This design was run with modified .lib files in place of the original ASAP7 PDK's. Gate delays, capacitances and power were changed (see the excerpt below), so these are not the results of the original ASAP7. The PDK's .lef, .gds and wire RC files are unchanged.

$ cat src/rtl/riscv_lsu_if.sv
// rtl/riscv_lsu_if.sv - EX request, data-cache and writeback signals of the load/store unit
`ifndef CACHE_D_WRITE_LEN
`define CACHE_D_WRITE_LEN 2
`define CACHE_D_WRITE_SB 2'd1
`define CACHE_D_WRITE_SH 2'd2
`define CACHE_D_WRITE_SW 2'd3
`endif

interface riscv_lsu_if #(
    parameter int WRITE_LEN = `CACHE_D_WRITE_LEN
);
    logic                 req_valid;
    logic                 req_ready;
    logic                 req_load;
    logic                 req_store;
    logic [2:0]           req_funct3;
    logic [31:0]          req_addr;
    logic [31:0]          req_wdata;
    logic [4:0]           req_rd;
    logic                 cache_d_write_en;
    logic [WRITE_LEN-1:0] cache_d_write;
    logic [3:0]           cache_wmask;
    logic [31:0]          cache_addr;
    logic [31:0]          cache_wdata;
    logic [31:0]          cache_rdata;
    logic                 resp_valid;
    logic                 resp_err;
    logic [31:0]          resp_rdata;
    logic [4:0]           resp_rd;

    modport slave (
        input  req_valid, req_load, req_store, req_funct3, req_addr, req_wdata, req_rd,
        input  cache_rdata,
        output req_ready,
        output cache_d_write_en, cache_d_write, cache_wmask, cache_addr, cache_wdata,
        output resp_valid, resp_err, resp_rdata, resp_rd
    );

    modport master (
        output req_valid, req_load, req_store, req_funct3, req_addr, req_wdata, req_rd,
        output cache_rdata,
        input  req_ready,
        input  cache_d_write_en, cache_d_write, cache_wmask, cache_addr, cache_wdata,
        input  resp_valid, resp_err, resp_rdata, resp_rd
    );
endinterface

$ cat src/rtl/riscv_lsu.sv
// rtl/riscv_lsu.sv - MEM-stage load/store unit: alignment check, cache drive, load formatting
`ifndef CACHE_D_WRITE_LEN
`define CACHE_D_WRITE_LEN 2
`define CACHE_D_WRITE_SB 2'd1
`define CACHE_D_WRITE_SH 2'd2
`define CACHE_D_WRITE_SW 2'd3
`endif

module riscv_lsu #(
    parameter int LOAD_LATENCY = 1,
    parameter int WRITE_LEN    = `CACHE_D_WRITE_LEN
) (
    input logic        clk,
    input logic        rst,
    riscv_lsu_if.slave bus
);
    typedef enum logic [1:0] {IDLE, ISSUE, WAIT, CAPTURE} state_t;

    localparam logic [1:0] WAIT_LAST = (LOAD_LATENCY > 1) ? 2'(LOAD_LATENCY - 2) : 2'd0;

    state_t      state;
    logic [31:0] addr_q;
    logic [31:0] wdata_q;
    logic [2:0]  funct3_q;
    logic [4:0]  rd_q;
    logic        load_q;
    logic [1:0]  wait_cnt;
    logic        err_q;
    logic        resp_valid_q;
    logic        resp_err_q;
    logic [31:0] resp_rdata_q;
    logic [4:0]  resp_rd_q;

    logic        f3_ok;
    logic        misaligned;
    logic        req_err;
    logic        accept;
    logic        store_issue;
    logic [3:0]  base_mask;
    logic [WRITE_LEN-1:0] write_code;
    logic [31:0] lane;
    logic [31:0] load_data;

    always_comb begin
        f3_ok = 1'b0;
        if (bus.req_load)
            f3_ok = bus.req_funct3 inside {3'b000, 3'b001, 3'b010, 3'b100, 3'b101};
        else
            f3_ok = bus.req_funct3 inside {3'b000, 3'b001, 3'b010};
        misaligned = ((bus.req_funct3[1:0] == 2'b01) && bus.req_addr[0]) ||
                     ((bus.req_funct3[1:0] == 2'b10) && (bus.req_addr[1:0] != 2'b00));
        req_err    = !f3_ok || (bus.req_load == bus.req_store) || misaligned;
    end

    assign accept        = bus.req_valid && (state == IDLE);
    assign bus.req_ready = (state == IDLE);

    // Write strobe is decoded from state so an async reset kills it without waiting for a clock.
    assign store_issue          = (state == ISSUE) && !load_q;
    assign bus.cache_d_write_en = store_issue;
    assign bus.cache_addr       = addr_q;
    assign bus.cache_wdata      = wdata_q << {addr_q[1:0], 3'b000};
    assign bus.cache_d_write    = write_code;

    always_comb begin
        base_mask  = 4'b1111;
        write_code = WRITE_LEN'(`CACHE_D_WRITE_SW);
        case (funct3_q[1:0])
            2'b00: begin
                base_mask  = 4'b0001;
                write_code = WRITE_LEN'(`CACHE_D_WRITE_SB);
            end
            2'b01: begin
                base_mask  = 4'b0011;
                write_code = WRITE_LEN'(`CACHE_D_WRITE_SH);
            end
            default: begin
                base_mask  = 4'b1111;
                write_code = WRITE_LEN'(`CACHE_D_WRITE_SW);
            end
        endcase
        bus.cache_wmask = store_issue ? (base_mask << addr_q[1:0]) : 4'b0000;
    end

    // Requests are alignment-checked on accept, so the shifted lane always holds the whole datum.
    always_comb begin
        lane = bus.cache_rdata >> {addr_q[1:0], 3'b000};
        case (funct3_q)
            3'b000:  load_data = {{24{lane[7]}}, lane[7:0]};
            3'b001:  load_data = {{16{lane[15]}}, lane[15:0]};
            3'b100:  load_data = {24'b0, lane[7:0]};
            3'b101:  load_data = {16'b0, lane[15:0]};
            default: load_data = bus.cache_rdata;
        endcase
    end

    always_ff @(posedge clk or negedge rst) begin
        if (!rst) begin
            state        <= IDLE;
            addr_q       <= 32'b0;
            wdata_q      <= 32'b0;
            funct3_q     <= 3'b0;
            rd_q         <= 5'b0;
            load_q       <= 1'b0;
            wait_cnt     <= 2'b0;
            err_q        <= 1'b0;
            resp_valid_q <= 1'b0;
            resp_err_q   <= 1'b0;
            resp_rdata_q <= 32'b0;
            resp_rd_q    <= 5'b0;
        end else begin
            resp_valid_q <= 1'b0;
            resp_err_q   <= 1'b0;
            resp_rdata_q <= 32'b0;
            resp_rd_q    <= 5'b0;
            err_q        <= 1'b0;
            if (err_q) begin
                resp_valid_q <= 1'b1;
                resp_err_q   <= 1'b1;
            end
            case (state)
                IDLE: begin
                    if (accept) begin
                        addr_q   <= bus.req_addr;
                        wdata_q  <= bus.req_wdata;
                        funct3_q <= bus.req_funct3;
                        rd_q     <= bus.req_rd;
                        load_q   <= bus.req_load;
                        if (req_err)
                            err_q <= 1'b1;
                        else
                            state <= ISSUE;
                    end
                end
                ISSUE: begin
                    if (!load_q) begin
                        state        <= IDLE;
                        resp_valid_q <= 1'b1;
                    end else if (LOAD_LATENCY > 1) begin
                        state    <= WAIT;
                        wait_cnt <= 2'b0;
                    end else begin
                        state <= CAPTURE;
                    end
                end
                WAIT: begin
                    if (wait_cnt == WAIT_LAST)
                        state <= CAPTURE;
                    else
                        wait_cnt <= wait_cnt + 2'd1;
                end
                CAPTURE: begin
                    state        <= IDLE;
                    resp_valid_q <= 1'b1;
                    resp_rdata_q <= load_data;
                    resp_rd_q    <= rd_q;
                end
                default: state <= IDLE;
            endcase
        end
    end

    assign bus.resp_valid = resp_valid_q;
    assign bus.resp_err   = resp_err_q;
    assign bus.resp_rdata = resp_rdata_q;
    assign bus.resp_rd    = resp_rd_q;
endmodule

$ cat src/flat_wrapper.sv
// flat-port wrapper written by rule: the top's interface ports become plain ports
module riscv_lsu_flat 
#(
    parameter int LOAD_LATENCY = 1,
    parameter int WRITE_LEN    = `CACHE_D_WRITE_LEN
)
  (clk, rst, bus_req_valid, bus_req_load, bus_req_store, bus_req_funct3, bus_req_addr, bus_req_wdata, bus_req_rd, bus_cache_rdata, bus_req_ready, bus_cache_d_write_en, bus_cache_d_write, bus_cache_wmask, bus_cache_addr, bus_cache_wdata, bus_resp_valid, bus_resp_err, bus_resp_rdata, bus_resp_rd);
  riscv_lsu_if #(.WRITE_LEN(WRITE_LEN)) bus_i ();
  input logic clk;
  input logic rst;
  input wire logic [$bits(bus_i.req_valid)-1:0] bus_req_valid;
  input wire logic [$bits(bus_i.req_load)-1:0] bus_req_load;
  input wire logic [$bits(bus_i.req_store)-1:0] bus_req_store;
  input wire logic [$bits(bus_i.req_funct3)-1:0] bus_req_funct3;
  input wire logic [$bits(bus_i.req_addr)-1:0] bus_req_addr;
  input wire logic [$bits(bus_i.req_wdata)-1:0] bus_req_wdata;
  input wire logic [$bits(bus_i.req_rd)-1:0] bus_req_rd;
  input wire logic [$bits(bus_i.cache_rdata)-1:0] bus_cache_rdata;
  output wire logic [$bits(bus_i.req_ready)-1:0] bus_req_ready;
  output wire logic [$bits(bus_i.cache_d_write_en)-1:0] bus_cache_d_write_en;
  output wire logic [$bits(bus_i.cache_d_write)-1:0] bus_cache_d_write;
  output wire logic [$bits(bus_i.cache_wmask)-1:0] bus_cache_wmask;
  output wire logic [$bits(bus_i.cache_addr)-1:0] bus_cache_addr;
  output wire logic [$bits(bus_i.cache_wdata)-1:0] bus_cache_wdata;
  output wire logic [$bits(bus_i.resp_valid)-1:0] bus_resp_valid;
  output wire logic [$bits(bus_i.resp_err)-1:0] bus_resp_err;
  output wire logic [$bits(bus_i.resp_rdata)-1:0] bus_resp_rdata;
  output wire logic [$bits(bus_i.resp_rd)-1:0] bus_resp_rd;
  assign bus_i.req_valid = bus_req_valid;
  assign bus_i.req_load = bus_req_load;
  assign bus_i.req_store = bus_req_store;
  assign bus_i.req_funct3 = bus_req_funct3;
  assign bus_i.req_addr = bus_req_addr;
  assign bus_i.req_wdata = bus_req_wdata;
  assign bus_i.req_rd = bus_req_rd;
  assign bus_i.cache_rdata = bus_cache_rdata;
  assign bus_req_ready = bus_i.req_ready;
  assign bus_cache_d_write_en = bus_i.cache_d_write_en;
  assign bus_cache_d_write = bus_i.cache_d_write;
  assign bus_cache_wmask = bus_i.cache_wmask;
  assign bus_cache_addr = bus_i.cache_addr;
  assign bus_cache_wdata = bus_i.cache_wdata;
  assign bus_resp_valid = bus_i.resp_valid;
  assign bus_resp_err = bus_i.resp_err;
  assign bus_resp_rdata = bus_i.resp_rdata;
  assign bus_resp_rd = bus_i.resp_rd;
  riscv_lsu #(.LOAD_LATENCY(LOAD_LATENCY), .WRITE_LEN(WRITE_LEN)) u_core (.clk(clk), .rst(rst), .bus(bus_i));
endmodule
$ cat config.mk
export PLATFORM = asap7
export DESIGN_NAME = riscv_lsu_flat
export DESIGN_NICKNAME = d
export VERILOG_FILES = /design/src/rtl/riscv_lsu_if.sv /design/src/rtl/riscv_lsu.sv /design/src/flat_wrapper.sv
export SDC_FILE = /design/constraint.sdc
export NUM_CORES = 1
export LEC_CHECK = 0
export ABC_AREA = 1
export ABC_CLOCK_PERIOD_IN_PS = 190
export BC_NLDM_LIB_FILES = /design/modified/asap7sc7p5t_AO_RVT_FF_nldm_211120.lib /design/modified/asap7sc7p5t_INVBUF_RVT_FF_nldm_220122.lib /design/modified/asap7sc7p5t_OA_RVT_FF_nldm_211120.lib /design/modified/asap7sc7p5t_SIMPLE_RVT_FF_nldm_211120.lib /design/modified/asap7sc7p5t_SEQ_RVT_FF_nldm_220123.lib
export BUFFER_PORTS_ARGS = -buffer_cell BUFx2_ASAP7_75t_R
export CAP_MARGIN = 20
export CORE_MARGIN = 2.5
export CORE_UTILIZATION = 48
export CORNER = BC
export DETAILED_ROUTE_END_ITERATION = 8
export PLACE_DENSITY = 0.78
export SLEW_MARGIN = 20
export SYNTH_ARGS = -nofsm -noshare
export SYNTH_HDL_FRONTEND = slang
export SYNTH_SLANG_ARGS = --single-unit
$ cat constraint.sdc
# times in ps, capacitances in fF
create_clock -name clk -period 190 [get_ports clk]
set_clock_uncertainty 20 [all_clocks]
set_input_delay 9.5 -clock clk [delete_from_list [all_inputs] [get_ports clk]]
set_output_delay 9.5 -clock clk [all_outputs]
set_load 5 [all_outputs]
$ cat asap7_excerpts/config.mk
# Some lines of asap7/config.mk
# A value set with ?= is a default, which the design's own settings replace.
export DONT_USE_CELLS          = *x1p*_ASAP7* *xp*_ASAP7*
export DONT_USE_CELLS          += SDF* ICG*
export IO_PLACER_H             ?= M4
export IO_PLACER_V             ?= M5
export MIN_ROUTING_LAYER       ?= M2
export MIN_CLK_ROUTING_LAYER   ?= M4
export MAX_ROUTING_LAYER       ?= M7
$ cat asap7_excerpts/tech.lef
# Some lines of asap7/lef/asap7_tech_1x_201209.lef
LAYER M1
  TYPE ROUTING ;
  DIRECTION VERTICAL ;
  PITCH 0.036 ;
  WIDTH 0.018 ;
END M1
LAYER M2
  TYPE ROUTING ;
  DIRECTION HORIZONTAL ;
  WIDTH 0.018 ;
  PITCH 0.045 0.036 ;
END M2
LAYER M3
  TYPE ROUTING ;
  DIRECTION VERTICAL ;
  PITCH 0.036 ;
  WIDTH 0.018 ;
END M3
LAYER M4
  TYPE ROUTING ;
  DIRECTION HORIZONTAL ;
  PITCH 0.048 ;
  WIDTH 0.024 ;
END M4
LAYER M5
  TYPE ROUTING ;
  DIRECTION VERTICAL ;
  PITCH 0.048 ;
  WIDTH 0.024 ;
END M5
LAYER M6
  TYPE ROUTING ;
  DIRECTION HORIZONTAL ;
  PITCH 0.064 ;
  WIDTH 0.032 ;
END M6
LAYER M7
  TYPE ROUTING ;
  DIRECTION VERTICAL ;
  PITCH 0.064 ;
  WIDTH 0.032 ;
  TYPE ROUTING ;
  DIRECTION VERTICAL ;
END M7
# Some lines of asap7/lef/asap7sc7p5t_28_R_1x_220121a.lef
SITE asap7sc7p5t
  CLASS CORE ;
  SIZE 0.054 BY 0.270 ;
END asap7sc7p5t
$ cat asap7_excerpts/setRC.tcl
# Some lines of asap7/setRC.tcl
# Resistance in kohm and capacitance in fF, per um of wire. Final timing uses extracted values instead.
set_layer_rc -layer M2 -resistance 4.62311E-02 -capacitance 1.84542E-01
set_layer_rc -layer M3 -resistance 3.63251E-02 -capacitance 1.53955E-01
set_layer_rc -layer M4 -resistance 2.03083E-02 -capacitance 1.89434E-01
set_layer_rc -layer M5 -resistance 1.93005E-02 -capacitance 1.71593E-01
set_layer_rc -layer M6 -resistance 1.18619E-02 -capacitance 1.76146E-01
set_layer_rc -layer M7 -resistance 1.25311E-02 -capacitance 1.47030E-01
set_wire_rc -signal -resistance 3.23151E-02 -capacitance 1.73323E-01
set_wire_rc -clock -resistance 5.13971E-02 -capacitance 1.44549E-01
$ cat asap7_excerpts/modified/cells.lib
/* modified .lib: these are not the original PDK's values */
/* Excerpt of the modified library that the flow read. Cells: for some kinds of gate, the type with
   the most instances after synthesis of the first run. It also covers part of the worst setup path
   after layout of the first run. Some of that path's arcs have their delay table, with only the
   index points near the path's slews and loads. Where several tables fit an arc's edges, the
   slowest sets its delay; tables that set no delay on this path are left out. The other tables are
   samples, cut to their first index points. Units and nominal conditions, the same in each file,
   are given once. Other cells, attributes and tables are omitted. */
/* /design/modified/asap7sc7p5t_AO_RVT_FF_nldm_211120.lib (modified) */
library (asap7sc7p5t_AO_RVT_FF_nldm_211120) {
  delay_model : table_lookup;
  capacitive_load_unit (1,ff);
  leakage_power_unit : "1pW";
  time_unit : "1ps";
  voltage_unit : "1V";
  nom_voltage : 0.77;
  lu_table_template (delay_template_7x7_x1) {
    variable_1 : input_net_transition;
    variable_2 : total_output_net_capacitance;
  }
  cell (AO21x1_ASAP7_75t_R) {
    area : 0.08748;
    leakage_power () {
      value : 90.2166;
    }
    pin (Y) {
      direction : output;
      function : "(A1 * A2) + (B)";
    }
    pin (A1) {
      direction : input;
      capacitance : 0.886611;
      rise_capacitance : 0.886611;
      fall_capacitance : 0.874584;
    }
    pin (A2) {
      direction : input;
      capacitance : 0.906867;
      rise_capacitance : 0.906867;
      fall_capacitance : 0.906621;
    }
    pin (B) {
      direction : input;
      capacitance : 0.907282;
      rise_capacitance : 0.89635;
      fall_capacitance : 0.907282;
    }
  }
  cell (AO221x1_ASAP7_75t_R) {
    area : 0.1458;
    pin (Y) {
      direction : output;
      function : "(A1 * A2) + (B1 * B2) + (C)";
      timing () {
        related_pin : "C";
        timing_sense : positive_unate;
        timing_type : combinational;
        when : "(A1 * !A2 * B1 * !B2)";
        cell_fall (delay_template_7x7_x1) {
          index_1 ("5, 10, 20");
          index_2 ("0.72, 1.44");
          values ( \
            "21.3981, 24.0151", \
            "22.5452, 25.1717", \
            "24.8534, 27.4725" \
          );
        }
      }
    }
    pin (A1) {
      direction : input;
      capacitance : 0.749889;
      rise_capacitance : 0.739138;
      fall_capacitance : 0.749889;
    }
    pin (A2) {
      direction : input;
      capacitance : 0.701003;
      rise_capacitance : 0.696936;
      fall_capacitance : 0.701003;
    }
    pin (B1) {
      direction : input;
      capacitance : 0.815722;
      rise_capacitance : 0.815702;
      fall_capacitance : 0.815722;
    }
    pin (B2) {
      direction : input;
      capacitance : 0.768748;
      rise_capacitance : 0.768748;
      fall_capacitance : 0.761491;
    }
    pin (C) {
      direction : input;
      capacitance : 0.764209;
      rise_capacitance : 0.753164;
      fall_capacitance : 0.764209;
    }
  }
}
/* /design/modified/asap7sc7p5t_INVBUF_RVT_FF_nldm_220122.lib (modified) */
library (asap7sc7p5t_INVBUF_RVT_FF_nldm_211120) {
  lu_table_template (delay_template_7x7_x1) {
    variable_1 : input_net_transition;
    variable_2 : total_output_net_capacitance;
  }
  power_lut_template (power_template_7x7_x1) {
    variable_1 : input_transition_time;
    variable_2 : total_output_net_capacitance;
  }
  cell (BUFx2_ASAP7_75t_R) {
    area : 0.0729;
    leakage_power () {
      value : 85.239;
    }
    pin (Y) {
      direction : output;
      function : "A";
    }
    pin (A) {
      direction : input;
      capacitance : 0.698221;
      rise_capacitance : 0.698221;
      fall_capacitance : 0.697814;
    }
  }
  cell (BUFx8_ASAP7_75t_R) {
    area : 0.17496;
    pin (Y) {
      direction : output;
      function : "A";
      timing () {
        related_pin : "A";
        timing_sense : positive_unate;
        timing_type : combinational;
        cell_fall (delay_template_7x7_x1) {
          index_1 ("10, 20");
          index_2 ("11.52, 23.04");
          values ( \
            "14.7485, 17.5895", \
            "17.0443, 19.8882" \
          );
        }
      }
    }
    pin (A) {
      direction : input;
      capacitance : 1.13523;
      rise_capacitance : 1.13523;
      fall_capacitance : 1.13442;
    }
  }
  cell (INVx1_ASAP7_75t_R) {
    area : 0.04374;
    leakage_power () {
      value : 25.1145;
    }
    pin (Y) {
      direction : output;
      function : "!A";
      timing () {
        related_pin : "A";
        timing_sense : negative_unate;
        timing_type : combinational;
        cell_rise (delay_template_7x7_x1) {
          index_1 ("5, 10");
          index_2 ("0.72, 1.44, 2.88");
          values ( \
            "4.7877, 6.60815, 10.1729", \
            "6.15016, 8.15834, 11.707" \
          );
        }
      }
      internal_power () {
        related_pin : "A";
        rise_power (power_template_7x7_x1) {
          index_1 ("5, 10, 20");
          index_2 ("0.72, 1.44, 2.88");
          values ( \
            "0.196704, 0.202587, 0.207414", \
            "0.189392, 0.192932, 0.196516", \
            "0.191946, 0.193329, 0.194484" \
          );
        }
      }
    }
    pin (A) {
      direction : input;
      capacitance : 0.758925;
      rise_capacitance : 0.758883;
      fall_capacitance : 0.758925;
    }
  }
}
/* /design/modified/asap7sc7p5t_OA_RVT_FF_nldm_211120.lib (modified) */
library (asap7sc7p5t_OA_RVT_FF_nldm_211120) {
  lu_table_template (delay_template_7x7_x1) {
    variable_1 : input_net_transition;
    variable_2 : total_output_net_capacitance;
  }
  cell (OAI21x1_ASAP7_75t_R) {
    area : 0.11664;
    leakage_power () {
      value : 97.0691;
    }
    pin (Y) {
      direction : output;
      function : "(!A1 * !A2) + (!B)";
      timing () {
        related_pin : "A1";
        timing_sense : negative_unate;
        timing_type : combinational;
        cell_rise (delay_template_7x7_x1) {
          index_1 ("5, 10");
          index_2 ("0.72, 1.44");
          values ( \
            "6.48048, 8.10903", \
            "7.76009, 9.36309" \
          );
        }
      }
    }
    pin (A1) {
      direction : input;
      capacitance : 1.38792;
      rise_capacitance : 1.38792;
      fall_capacitance : 1.37191;
    }
    pin (A2) {
      direction : input;
      capacitance : 1.20839;
      rise_capacitance : 1.20692;
      fall_capacitance : 1.20839;
    }
    pin (B) {
      direction : input;
      capacitance : 1.54436;
      rise_capacitance : 1.54366;
      fall_capacitance : 1.54436;
    }
  }
}
/* /design/modified/asap7sc7p5t_SIMPLE_RVT_FF_nldm_211120.lib (modified) */
library (asap7sc7p5t_SIMPLE_RVT_FF_nldm_250407) {
  lu_table_template (delay_template_7x7) {
    variable_1 : input_net_transition;
    variable_2 : total_output_net_capacitance;
  }
  power_lut_template (power_template_7x7) {
    variable_1 : input_transition_time;
    variable_2 : total_output_net_capacitance;
  }
  cell (AND3x1_ASAP7_75t_R) {
    area : 0.08748;
    cell_leakage_power : 34.8204;
    leakage_power () {
      value : 34.8204;
    }
    pin (Y) {
      direction : output;
      function : "(A * B * C)";
      timing () {
        related_pin : "A";
        timing_sense : positive_unate;
        timing_type : combinational;
        cell_rise (delay_template_7x7) {
          index_1 ("5, 10, 20");
          index_2 ("0.72, 1.44, 2.88");
          values ( \
            "15.2327, 17.7084, 21.9358", \
            "16.4471, 18.909, 23.1298", \
            "18.8543, 21.3291, 25.5633" \
          );
        }
      }
    }
    pin (A) {
      direction : input;
      capacitance : 0.888518;
      rise_capacitance : 0.887294;
      fall_capacitance : 0.888518;
    }
    pin (B) {
      direction : input;
      capacitance : 0.832928;
      rise_capacitance : 0.832928;
      fall_capacitance : 0.817735;
    }
    pin (C) {
      direction : input;
      capacitance : 0.877767;
      rise_capacitance : 0.877767;
      fall_capacitance : 0.86153;
    }
  }
  cell (NAND2x1_ASAP7_75t_R) {
    area : 0.08748;
    cell_leakage_power : 42.3532;
    leakage_power () {
      value : 42.3532;
    }
    pin (Y) {
      direction : output;
      function : "(!A) + (!B)";
      internal_power () {
        related_pin : "B";
        rise_power (power_template_7x7) {
          index_1 ("5, 10");
          index_2 ("0.72, 1.44");
          values ( \
            "0.370359, 0.404922", \
            "0.337789, 0.367776" \
          );
        }
      }
    }
    pin (A) {
      direction : input;
      capacitance : 1.52136;
      rise_capacitance : 1.52136;
      fall_capacitance : 1.47389;
    }
    pin (B) {
      direction : input;
      capacitance : 1.52358;
      rise_capacitance : 1.52131;
      fall_capacitance : 1.52358;
    }
  }
  cell (NAND2x2_ASAP7_75t_R) {
    area : 0.1458;
    pin (Y) {
      direction : output;
      function : "(!A) + (!B)";
      timing () {
        related_pin : "A";
        timing_sense : negative_unate;
        timing_type : combinational;
        cell_rise (delay_template_7x7) {
          index_1 ("5, 10");
          index_2 ("5.76, 11.52");
          values ( \
            "9.40905, 14.7223", \
            "10.5707, 15.9002" \
          );
        }
      }
    }
    pin (A) {
      direction : input;
      capacitance : 2.95972;
      rise_capacitance : 2.95972;
      fall_capacitance : 2.87103;
    }
    pin (B) {
      direction : input;
      capacitance : 3.13268;
      rise_capacitance : 3.12731;
      fall_capacitance : 3.13268;
    }
  }
  cell (NOR2x1_ASAP7_75t_R) {
    area : 0.08748;
    cell_leakage_power : 31.6523;
    leakage_power () {
      value : 31.6523;
    }
    pin (Y) {
      direction : output;
      function : "(!A * !B)";
      timing () {
        related_pin : "B";
        timing_sense : negative_unate;
        timing_type : combinational;
        cell_fall (delay_template_7x7) {
          index_1 ("10, 20, 40");
          index_2 ("0.72, 1.44, 2.88");
          values ( \
            "8.01593, 10.2517, 14.2145", \
            "9.95563, 12.9119, 17.6396", \
            "12.5613, 16.4041, 22.6084" \
          );
        }
      }
    }
    pin (A) {
      direction : input;
      capacitance : 1.53611;
      rise_capacitance : 1.48438;
      fall_capacitance : 1.53611;
    }
    pin (B) {
      direction : input;
      capacitance : 1.55691;
      rise_capacitance : 1.55691;
      fall_capacitance : 1.55414;
    }
  }
  cell (OR2x2_ASAP7_75t_R) {
    area : 0.08748;
    cell_leakage_power : 54.4675;
    leakage_power () {
      value : 54.4675;
    }
    pin (Y) {
      direction : output;
      function : "(A) + (B)";
      timing () {
        related_pin : "A";
        timing_sense : positive_unate;
        timing_type : combinational;
        cell_rise (delay_template_7x7) {
          index_1 ("5, 10, 20");
          index_2 ("1.44, 2.88");
          values ( \
            "14.7122, 17.1382", \
            "16.3197, 18.7394", \
            "19.3495, 21.7691" \
          );
        }
      }
    }
    pin (A) {
      direction : input;
      capacitance : 0.608566;
      rise_capacitance : 0.595202;
      fall_capacitance : 0.608566;
    }
    pin (B) {
      direction : input;
      capacitance : 0.606365;
      rise_capacitance : 0.606365;
      fall_capacitance : 0.605759;
    }
  }
  cell (TIEHIx1_ASAP7_75t_R) {
    area : 0.04374;
    cell_leakage_power : 0.743768;
    leakage_power () {
      value : 0.743768;
    }
    pin (H) {
      direction : output;
      function : "1";
    }
  }
  cell (XOR2x2_ASAP7_75t_R) {
    area : 0.16038;
    cell_leakage_power : 97.7864;
    leakage_power () {
      value : 97.7864;
    }
    pin (Y) {
      direction : output;
      function : "(A * !B) + (!A * B)";
      timing () {
        related_pin : "A";
        timing_sense : non_unate;
        timing_type : combinational;
        cell_rise (delay_template_7x7) {
          index_1 ("5, 10, 20");
          index_2 ("1.44, 2.88, 5.76");
          values ( \
            "18.0726, 20.0952, 23.5384", \
            "19.2206, 21.2465, 24.6889", \
            "21.2171, 23.2447, 26.6893" \
          );
        }
      }
    }
    pin (A) {
      direction : input;
      capacitance : 1.33441;
      rise_capacitance : 1.23108;
      fall_capacitance : 1.33441;
    }
    pin (B) {
      direction : input;
      capacitance : 1.44953;
      rise_capacitance : 1.44953;
      fall_capacitance : 1.44077;
    }
  }
}
/* /design/modified/asap7sc7p5t_SEQ_RVT_FF_nldm_220123.lib (modified) */
library (asap7sc7p5t_SEQ_RVT_FF_nldm_220123) {
  lu_table_template (delay_template_7x7) {
    variable_1 : input_net_transition;
    variable_2 : total_output_net_capacitance;
  }
  power_lut_template (passive_power_template_7x1) {
    variable_1 : input_transition_time;
  }
  cell (DFFASRHQNx1_ASAP7_75t_R) {
    area : 0.37908;
    leakage_power () {
      value : 175.417;
    }
    pin (QN) {
      direction : output;
      function : "IQN";
      timing () {
        related_pin : "CLK";
        timing_sense : non_unate;
        timing_type : rising_edge;
        cell_fall (delay_template_7x7) {
          index_1 ("5, 10");
          index_2 ("0.72, 1.44");
          values ( \
            "38.3485, 42.4627", \
            "39.9573, 44.0768" \
          );
        }
      }
    }
    pin (CLK) {
      direction : input;
      capacitance : 0.603782;
      rise_capacitance : 0.603782;
      fall_capacitance : 0.60355;
      internal_power () {
        when : "(!D * !RESETN * !SETN * !QN)";
        rise_power (passive_power_template_7x1) {
          index_1 ("5, 10");
          values ( \
            "0.32781, 0.323067" \
          );
        }
      }
    }
    pin (D) {
      direction : input;
      capacitance : 0.748115;
      rise_capacitance : 0.748115;
      fall_capacitance : 0.744613;
    }
    pin (RESETN) {
      direction : input;
      capacitance : 0.963491;
      rise_capacitance : 0.963491;
      fall_capacitance : 0.960364;
    }
    pin (SETN) {
      direction : input;
      capacitance : 1.39735;
      rise_capacitance : 1.39453;
      fall_capacitance : 1.39735;
    }
    ff (IQN,IQNN) {
      clear : "!SETN";
      clocked_on : "CLK";
      next_state : "!D";
      preset : "!RESETN";
    }
  }
}
(results with the modified .lib)
### Use of the excerpt's cells after synthesis of the first run

Instances and area:

| cell type | number | area of all instances (sq um) |
|---|---|---|
| INVx1 | 217 | 9.492 |
| DFFASRHQNx1 | 117 | 44.352 |
| NAND2x1 | 84 | 7.348 |
| AO21x1 | 83 | 7.261 |
| AND3x1 | 69 | 6.036 |
| OAI21x1 | 44 | 5.132 |
| BUFx2 | 31 | 2.260 |
| NOR2x1 | 19 | 1.662 |
| AO221x1 | 11 | 1.604 |
| NAND2x2 | 6 | 0.875 |
| OR2x2 | 5 | 0.437 |
| XOR2x2 | 3 | 0.481 |
| TIEHIx1 | 1 | 0.044 |
| other types (13) | 76 | 8.675 |
| total | 766 | 95.659 |

### Worst setup path after layout of the first run, arc by arc

With extracted wires. A load is pins plus wire; the timer also models wire resistance, so a delay can differ from the table's value at that load.

| launch | value |
|---|---|
| path kind | register -> output |
| clock arrival at the launching flip-flop | 43.2 ps |

Arcs:

| cell type | timing arc | edges | input wire delay (ps) | slew at the input (ps) | fanout | output load (fF) | arc delay (ps) |
|---|---|---|---|---|---|---|---|
| DFFASRHQNx1 | CLK->QN | rise->fall | 0.0 | 7.3 | 1 | 1.43 | 43.1 |
| BUFx8 | A->Y | fall->fall | 0.1 | 19.9 | 5 | 11.82 | 16.7 |
| BUFx6f | A->Y | fall->fall | 1.3 | 10.2 | 1 | 3.53 | 8.9 |
| NAND2x2 | A->Y | fall->rise | 0.7 | 5.0 | 4 | 7.66 | 10.6 |
| BUFx10 | A->Y | rise->rise | 1.3 | 20.5 | 6 | 14.17 | 13.4 |
| NOR2x1 | B->Y | rise->fall | 4.3 | 16.9 | 1 | 1.27 | 11.4 |
| AO221x1 | C->Y | fall->fall | 0.2 | 18.5 | 1 | 1.41 | 26.9 |
| BUFx3 | A->Y | fall->fall | 0.2 | 12.6 | 1 | 5.65 | 11.9 |

| end of the path | value |
|---|---|
| arrival | 195.0 ps |
| data required time | 160.5 ps |
| slack | -34.5 ps |

(results with the modified .lib)
==> impl_metrics.py, run 1 <==
metrics = {
    "sta": {
        "rsz0062_at_grt": "true",
        "period_share_pct": 118.2,
        "slew_violations": 0,
        "relSlewSlack_pct": 70.61,
        "finalSetupViolations": 110,
        "final-hold-violation-count": 1,
        "fmax_mhz": 4454,
        "tightest_slew_ps": 94.05,
        "timing.hold.ws_ps": -0.4741,
        "layout_setup_ws_ps": -34.53,
        "min_period_ps": 224.5,
    },
    "detailed_routing": {
        "wire_per_inst_um": 2.602,
        "totalWireLength_um": 4722,
        "vias": 12081,
        "ant_nets": 0,
        "wl_m4_um": 725,
        "wl_m2_um": 1143,
        "top_layer_used": "M7",
        "drt_iter0_markers": 323,
        "wl_m3_um": 2460,
        "drc": 0,
        "routed_via_density": 6.656,
        "firstDrtPassIters": 4,
    },
    "setup_path": {
        "timing.rr.end": "u_core.bus.resp_rdata[17]",
        "arrival_ps": 195,
        "worst-endpoint-required_ps": 161,
        "setup.worst_path.start_class": "flop",
        "cp_max_fo": 6,
        "worstReg2RegStart": "u_core.bus.cache_addr[1]",
        "critPathKind": "flop to output port",
        "rr_worst_depth": 11,
        "end_kind": "output port",
        "r2r_slack_ps": -15,
    },
    "floorplanning": {
        "top_level_ports": 220,
        "initial_utilization_pct": 49.48,
        "coreArea_um2": 193.3,
        "placementRows": 51,
        "die_w_um": 19.12,
        "die_h_um": 19.12,
        "die-area_um2": 365.5,
    },
    "clock_network": {
        "clock-sinks": 117,
        "cts_htree_levels": 4,
        "clock_latency_ps": 45,
        "cts_root_buffer": "BUFx4",
        "cts_tree": "built",
        "clock_path_buffers": 2,
        "clk_transition_reported_paths_ps": 8,
        "numCtsBuffers": 17,
    },
    "yosys": {
        "yosysUniqueCellTypes": 26,
        "yosysSeqAreaShare_pct": 46.36,
        "netlist_area_um2": 95.66,
        "synth_comb_area_leader": "compound AO/OA/AOI/OAI gates",
        "yosys.area_share.simple_pct": 17.70,
        "synth_compound_area_share_pct": 20.53,
        "synth_cells": 766,
        "ys_seq_elements": 117,
        "yosys_warnings": 1,
        "synth-xor-area-share_pct": 0.5030,
        "syn_area_per_cell_um2": 0.1249,
        "synth_adder_area_share_pct": 0,
    },
    "global_routing": {
        "grt_pass1_vias": 8850,
        "grt_pass1_wl_um": 4773,
        "grt_max_degree": 49,
        "grt_overflow_total": 0,
        "grt_util_all_layers_pct": 10.36,
    },
    "pwr": {
        "power_frac_comb_pct": 66.0,
        "intPower_uw": 5001,
        "power_switching_uw": 4023,
        "pwr-share-clk_pct": 16.4,
        "peakVddDrop_v": 0.01817,
        "p_leak_uw": 0.08519,
        "power.density_nw_per_um2": 52340,
        "power_uw": 9025,
        "seqPwrFrac_pct": 17.6,
        "switching_share_pct": 44.58,
    },
    "layout": {
        "drive_gt1_share_pct": 55.87,
        "final_cell_mix": "738 x BUFx2, 210 x INVx1, 117 x DFFASRHQNx1, 117 x TIEHIx1, 83 x AO21x1",
        "mostFrequentLayoutCell": "BUFx2",
        "fillCellCount": 459,
        "synthToLayoutAreaGrowth_pct": 80.23,
        "n_antenna_cell": 0,
        "stdcell_count": 1815,
        "final_nets": 1810,
    },
    "place": {
        "port_buffers": 219,
        "gp_congestion": 0.5714,
        "dp.cells": 1196,
        "post-dp-hpwl_um": 2093,
        "post-place-ws_ps": -0.9308,
    },
    "hold_path": {
        "worstHoldPathCells": 9,
        "hold_class": "input port to flop",
        "hold_start": "bus_cache_rdata[24]",
        "hold_path_end": "u_core.bus.resp_rdata[0]",
    },
    "status": {
        "failed_checks": "hold timing, setup timing",
        "status": "finished with violations",
    },
    "flow_run": {
        "cap_viol_max_count": 0,
    },
}
## power by group through the flow
| stage | Sequential (µW) | Clock [µW] | Combinational (µW) |
|---|---|---|---|
| 6_report | 1590 | 1480 | 5960 |
| 4_1_cts | 1520 | 1450 | 5220 |
| 5_1_grt | 1590 | 1500 | 6050 |
| 3_5_place_dp | 1520 | 0 | 4250 |
| 2_1_floorplan | 1510 | 0 | 3240 |
| 3_3_place_gp | 1510 | 0 | 4240 |
## cells in the mapped netlist
library cell | instances | area [µm²]
DFFASRHQNx1 | 117 | 44.35
NAND2x1 | 84 | 7.348
INVx5 | 1 | 0.1021
BUFx12f | 1 | 0.2624
BUFx6f | 4 | 0.5832
INVx1 | 217 | 9.492
BUFx3 | 3 | 0.2624
OR2x2 | 5 | 0.4374
NAND2x2 | 6 | 0.8748
INVx2 | 11 | 0.6415
OAI21x1 | 44 | 5.132
AO21x1 | 83 | 7.261
AO221x1 | 11 | 1.604
OR3x1 | 1 | 0.08748
OA21x2 | 24 | 2.449
BUFx4f | 4 | 0.4666
NOR2x1 | 19 | 1.662
AOI21x1 | 3 | 0.3499
AO22x1 | 5 | 0.6561
TIEHIx1 | 1 | 0.04374
INVx8 | 1 | 0.1458
BUFx2 | 31 | 2.260
OAI22x1 | 15 | 2.187
XOR2x2 | 3 | 0.4811
NAND3x1 | 3 | 0.4811
AND3x1 | 69 | 6.036
## how the worst max path moves through the flow
stage / start / endpoint / slack (ps) / cells after the start
global placement: u_core.bus.cache_addr[1] / u_core.bus.resp_rdata[20] / 2 / 9
floorplan: u_core.state[0] / u_core.bus.resp_rdata[21] / 0.4 / 7
CTS: u_core.bus.cache_addr[1] / bus_cache_wdata[22] / -23 / 6
detailed placement: u_core.bus.cache_addr[1] / u_core.bus.resp_rdata[18] / -0.9 / 9
global route: u_core.bus.cache_addr[0] / bus_cache_wdata[28] / -37 / 7
finish: u_core.bus.cache_addr[0] / bus_cache_wdata[28] / -35 / 7
## logic make-up after synthesis
group                     after synthesis
AOI/OAI and AO/OA                     185
xor gates and xnor gates                3
buffers and inverters                 273
DFF                                   117
other                                   1
and+or+nand+nor                       187
## through the flow
step	hold WS, ps	area, µm²	util [%]	setup TNS (ps)
global placement	-9.467	119.9	62.01	0
floorplan	-28.25	100.7	-	0
CTS	-35.41	148.7	76.92	-572.8
finish	-0.4741	172.4	89.18	-1212
detailed placement	-9.427	119.9	62.01	-2.795
global route	0.05124	172.4	89.18	-1401
## worst max-delay path: stages, from the launching register on
cell	delay, ps
DFFASRHQNx1	43
BUFx8	17
BUFx6f	9
NAND2x2	11
BUFx10	13
NOR2x1	11
AO221x1	27
BUFx3	12
## area by class of cell
cell class,count,area (µm²),area share (%)
clock buffer,27,5.249,3.044
tap,102,2.974,1.725
timing repair buffer,843,65.36,37.91
sequential,117,44.35,25.73
inverter,230,10.63,6.165
clock inverter,4,0.3208,0.1860
multi-input combinational,375,38.40,22.27
tie,117,5.118,2.968
## registers in the layout, summed over array words and instances, names as in the netlist
register               count
u_core.err_q               1
u_core.state               2
u_core.rd_q                5
u_core.funct3_q            3
u_core.bus.resp_err        1
u_core.wdata_q            32
u_core.bus.resp_valid      1
u_core.wait_cnt            2
u_core.load_q              1
u_core.bus.cache_addr     32
u_core.bus.resp_rdata     32
u_core.bus.resp_rd         5
## per-layer routing
layer	up-vias	track usage, %
M1	4086	-
M2	6094	19.35
M3	1590	21.92
M4	303	5.045
M5	4	4.171
M6	4	0
M7	-	0
## timing repair
action,4_1_cts,5_1_grt
cloned,3,0
resized for setup,87,31
setup endpoints to repair,53,104
setup buffers,25,11
hold endpoints to repair,224,107
pin swaps,9,40
hold buffers,252,301
Power figures use the tool's default switching activity.
==> inputs of run 2 (changes only) <==
Settings changed: CORE_UTILIZATION 48 to 25, PLACE_DENSITY 0.78 to default.
(results with the modified .lib)
==> impl_metrics.py, run 2 (synthesis results as in run 1) <==
metrics = {
    "setup_path": {
        "timing.rr.end": "u_core.bus.resp_rdata[31]",
        "worst-endpoint-required_ps": 161,
        "setup.worst_path.start_class": "flop",
        "cp_max_fo": 16,
        "end_kind": "output port",
        "worstReg2RegStart": "u_core.bus.cache_addr[0]",
        "critPathKind": "flop to output port",
        "r2r_slack_ps": -12,
        "rr_worst_depth": 11,
        "arrival_ps": 190,
    },
    "global_routing": {
        "grt_util_all_layers_pct": 6.680,
        "grt_max_degree": 52,
        "grt_pass1_vias": 8525,
        "grt_overflow_total": 0,
        "grt_pass1_wl_um": 4992,
    },
    "sta": {
        "final-hold-violation-count": 2,
        "rsz0062_at_grt": "true",
        "timing.hold.ws_ps": -17.77,
        "fmax_mhz": 4558,
        "relSlewSlack_pct": 80.40,
        "tns_ps": -1005,
        "finalSetupViolations": 60,
        "tightest_slew_ps": 62.71,
        "layout_setup_ws_ps": -29.39,
        "min_period_ps": 219.4,
        "period_share_pct": 115.5,
        "slew_violations": 0,
    },
    "place": {
        "gp_congestion": 0.5571,
        "port_buffers": 219,
        "dp.cells": 1244,
        "place_area_um2": 121.9,
        "post-dp-hpwl_um": 2472,
    },
    "clock_network": {
        "cts_tree": "built",
        "cts_htree_levels": 4,
        "numCtsBuffers": 17,
        "cts_root_buffer": "BUFx4",
        "clock_latency_ps": 45,
        "clock-sinks": 117,
        "clock_path_buffers": 2,
        "clk_transition_reported_paths_ps": 9,
    },
    "layout": {
        "final_cell_mix": "773 x BUFx2, 212 x INVx1, 117 x DFFASRHQNx1, 117 x TIEHIx1, 87 x BUFx3",
        "final_nets": 1853,
        "drive_gt1_share_pct": 56.97,
        "stdcell_count": 1899,
        "synthToLayoutAreaGrowth_pct": 85.20,
        "n_antenna_cell": 0,
        "final_cell_area_um2": 177.2,
        "mostFrequentLayoutCell": "BUFx2",
        "final_core_util_pct": 47.41,
    },
    "detailed_routing": {
        "drc": 0,
        "vias": 11035,
        "wire_per_inst_um": 2.148,
        "drt_iter0_markers": 237,
        "routed_via_density": 5.811,
        "totalWireLength_um": 4079,
        "ant_nets": 0,
        "firstDrtPassIters": 4,
    },
    "hold_path": {
        "hold_path_end": "u_core.bus.resp_rdata[1]",
        "worstHoldPathCells": 7,
        "hold_start": "bus_cache_rdata[9]",
        "hold_class": "input port to flop",
    },
    "floorplanning": {
        "die-area_um2": 603.2,
        "die_h_um": 24.56,
        "coreArea_um2": 373.7,
        "initial_utilization_pct": 25.60,
        "top_level_ports": 220,
        "die_w_um": 24.56,
        "placementRows": 71,
    },
    "flow_run": {
        "cap_viol_max_count": 0,
    },
    "pwr": {
        "power.density_nw_per_um2": 51750,
        "peakVddDrop_v": 0.01340,
        "power_uw": 9167,
        "p_leak_uw": 0.08773,
    },
    "status": {
        "failed_checks": "hold timing, setup timing",
        "status": "finished with violations",
    },
}
==> run 2: cell types whose count changed in the layout (fill, tap and decap cells not counted), sizes merged <==
cell | previous run | this run
BUF | 870 | 914
INV | 234 | 233
NAND2 | 90 | 91
==> run 2: cell type report <==
cell class                 instances  area, µm²
clock buffer                      29      5.613
multi-input combinational        376      38.55
inverter                         230      10.54
tap                              142      4.141
sequential                       117      44.35
fill                            1622      196.5
tie                              117      5.118
timing repair buffer             885      68.63
clock inverter                     3     0.2187
==> run 2: power breakdown <==
part           leakage (µW)  internal (µW)  switching, µW  total [µW]
Combinational        0.0706           2940           3160        6090
Clock               0.00528           1040            480        1520
Sequential           0.0119           1310            251        1560
Total                0.0877           5280           3890        9170
==> run 2: worst max-delay path: stages (launching register included) <==
cell and delay, ps:
DFFASRHQNx1 45, BUFx3 16, BUFx4f 12, OA21x2 24
AO221x1 22, BUFx3 11
==> run 2: worst max-delay path by stage <==
| stage | start | endpoint | slack [ps] | cells past startpoint |
|---|---|---|---|---|
| 2_1_floorplan | u_core.state[0] | u_core.bus.resp_rdata[21] | 0.4 | 7 |
| 3_3_place_gp | u_core.bus.cache_addr[0] | u_core.bus.resp_rdata[26] | 9 | 11 |
| 3_5_place_dp | u_core.bus.cache_addr[0] | u_core.bus.resp_rdata[26] | 7 | 11 |
| 4_1_cts | u_core.bus.cache_addr[0] | bus_cache_wdata[24] | -28 | 6 |
| 5_1_grt | u_core.bus.cache_addr[0] | bus_cache_wdata[28] | -37 | 7 |
| 6_report | u_core.bus.cache_addr[0] | bus_cache_wdata[28] | -29 | 5 |
==> run 2: per-stage QoR <==
step / hold WS (ps) / setup slack [ps]
detailed placement: -2.604 / 6.770
floorplan: -28.25 / 0.4483
global placement: -2.804 / 9.385
global route: -18.98 / -37.19
finish: -17.77 / -29.39
CTS: -38.69 / -28.03
==> run 2: metal layers <==
layer	routed length [µm]	track usage, %
M2	1347	13.78
M3	1955	12.03
M4	660	5.227
M5	115	1.981
M6	0	0
M7	0	0
==> run 2: repair_timing <==
action                                 in CTS  in global routing
setup endpoints to repair                  38                114
setup buffers                              18                 25
resized for setup                          74                 21
hold buffers                              262                318
pin swaps                                   9                 36
cloned                                      0                  3
endpoints found under the hold margin     224                107
==> inputs of run 3 (changes only) <==
Settings changed: CORE_MARGIN 2.5 to default.
(results with the modified .lib)
==> impl_metrics.py, run 3 (synthesis results as in run 1) <==
metrics = {
    "sta": {
        "fmax_mhz": 4703,
        "slew_violations": 0,
        "finalSetupViolations": 74,
        "rsz0062_at_grt": "true",
        "tightest_slew_ps": 71.62,
        "relSlewSlack_pct": 77.62,
        "final-hold-violation-count": 0,
        "period_share_pct": 111.9,
        "min_period_ps": 212.7,
        "timing.hold.ws_ps": 1.243,
        "layout_setup_ws_ps": -22.65,
    },
    "floorplanning": {
        "die_w_um": 21.56,
        "placementRows": 72,
        "coreArea_um2": 379.0,
        "top_level_ports": 220,
        "die-area_um2": 464.9,
        "initial_utilization_pct": 25.24,
        "die_h_um": 21.56,
    },
    "layout": {
        "multiInputGateArea_um2": 38.35,
        "n_antenna_cell": 0,
        "mostFrequentLayoutCell": "BUFx2",
        "seqCellArea_um2": 44.35,
        "final_nets": 1838,
        "synthToLayoutAreaGrowth_pct": 84.59,
        "final_cell_mix": "762 x BUFx2, 211 x INVx1, 117 x DFFASRHQNx1, 117 x TIEHIx1, 83 x AO21x1",
        "stdcell_count": 1885,
        "drive_gt1_share_pct": 56.58,
        "fillCellCount": 1635,
        "final_cell_area_um2": 176.6,
    },
    "setup_path": {
        "critPathKind": "flop to output port",
        "cp_max_fo": 7,
        "setup.worst_path.start_class": "flop",
        "arrival_ps": 183,
        "worst-endpoint-required_ps": 161,
        "rr_worst_depth": 11,
        "end_kind": "output port",
        "r2r_slack_ps": -9,
    },
    "pwr": {
        "peakVddDrop_v": 0.01430,
        "p_leak_uw": 0.08798,
        "power_uw": 8991,
        "power.density_nw_per_um2": 50920,
    },
    "status": {
        "failed_checks": "setup timing",
        "status": "finished with violations",
    },
    "detailed_routing": {
        "totalWireLength_um": 3715,
        "top_layer_used": "M5",
        "wl_m4_um": 514,
        "drt_iter0_markers": 143,
        "routed_via_density": 5.804,
        "wl_m2_um": 1201,
        "drc": 0,
        "ant_nets": 0,
        "wl_m3_um": 1874,
        "firstDrtPassIters": 4,
        "vias": 10941,
        "wire_per_inst_um": 1.971,
    },
    "hold_path": {
        "worstHoldPathCells": 9,
        "hold_class": "input port to flop",
    },
    "place": {
        "dp.cells": 1247,
        "place_area_um2": 122.1,
        "gp_congestion": 0.5768,
        "post-dp-hpwl_um": 2128,
        "port_buffers": 219,
    },
    "global_routing": {
        "grt_pass1_wl_um": 4573,
        "grt_pass1_vias": 8679,
        "grt_util_all_layers_pct": 7.961,
        "grt_max_degree": 48,
        "grt_overflow_total": 0,
    },
    "clock_network": {
        "cts_root_buffer": "BUFx4",
        "numCtsBuffers": 17,
        "clock-sinks": 117,
        "cts_htree_levels": 4,
        "clock_latency_ps": 44,
        "clk_transition_reported_paths_ps": 9,
        "clock_path_buffers": 2,
        "cts_tree": "built",
    },
    "flow_run": {
        "cap_viol_max_count": 0,
    },
}
-- run 3: cell count changes in the layout (fill, tap and decap cells not counted), sizes merged --
cell   delta
INV       +5
NAND2     -1
BUF      -20
-- run 3: worst paths after layout --
path / startpoint / end
setup / recovery: u_core.bus.cache_addr[1] / bus_cache_wdata[30]
max in group asynchronous: rst / u_core.load_q
hold reg to reg: u_core.err_q / u_core.bus.resp_valid
setup reg to reg: u_core.bus.cache_addr[0] / u_core.bus.resp_rdata[31]
min in group asynchronous: rst / u_core.funct3_q[0]
hold / removal: bus_cache_rdata[25] / u_core.bus.resp_rdata[1]
-- run 3: cell type report --
type                    instances  share of cell area [%]
tie cells                     117                   2.898
multi-input cells             375                   21.72
clock buffers                  23                   2.675
well taps                     144                   2.378
repair buffers                871                   38.83
clock inverters                 8                  0.3963
flip-flops and latches        117                   25.12
inverters                     230                   5.986
-- run 3: worst max-delay path, stage by stage, from the launching register on --
cell         delay [ps]
DFFASRHQNx1          42
BUFx8                16
NAND2x2              10
BUFx10               13
NOR2x2               10
AO221x1              26
BUFx3                12
-- run 3: power by group --
| part | internal (µW) | switching (µW) |
|---|---|---|
| sequential | 1300 | 243 |
| combinational | 2910 | 3110 |
| clock | 915 | 506 |
| total | 5130 | 3860 |
-- run 3: repair_timing --
item	in CTS	in global routing
setup buffers	17	17
cloned	2	4
resized for setup	81	34
pin swaps	18	48
hold buffers	262	310
endpoints found under the setup margin	38	104
hold endpoints to repair	224	107
-- run 3: metrics by stage --
step / util [%] / TNS, ps / worst slack, ps
finish: 46.60 / -682.0 / -22.65
global route: 46.60 / -1168 / -30.48
CTS: 39.75 / -745.8 / -23.05
detailed placement: 32.23 / 0 / 3.691
global placement: 32.23 / 0 / 6.037
floorplan: - / 0 / 0.4483
-- run 3: routing by layer --
metal | global-route usage, % | vias up
M4 | 4.235 | 133
M3 | 15.59 | 879
M2 | 17.52 | 5786
M7 | 0 | -
M1 | - | 4143
M5 | 1.742 | 0
M6 | 0 | 0
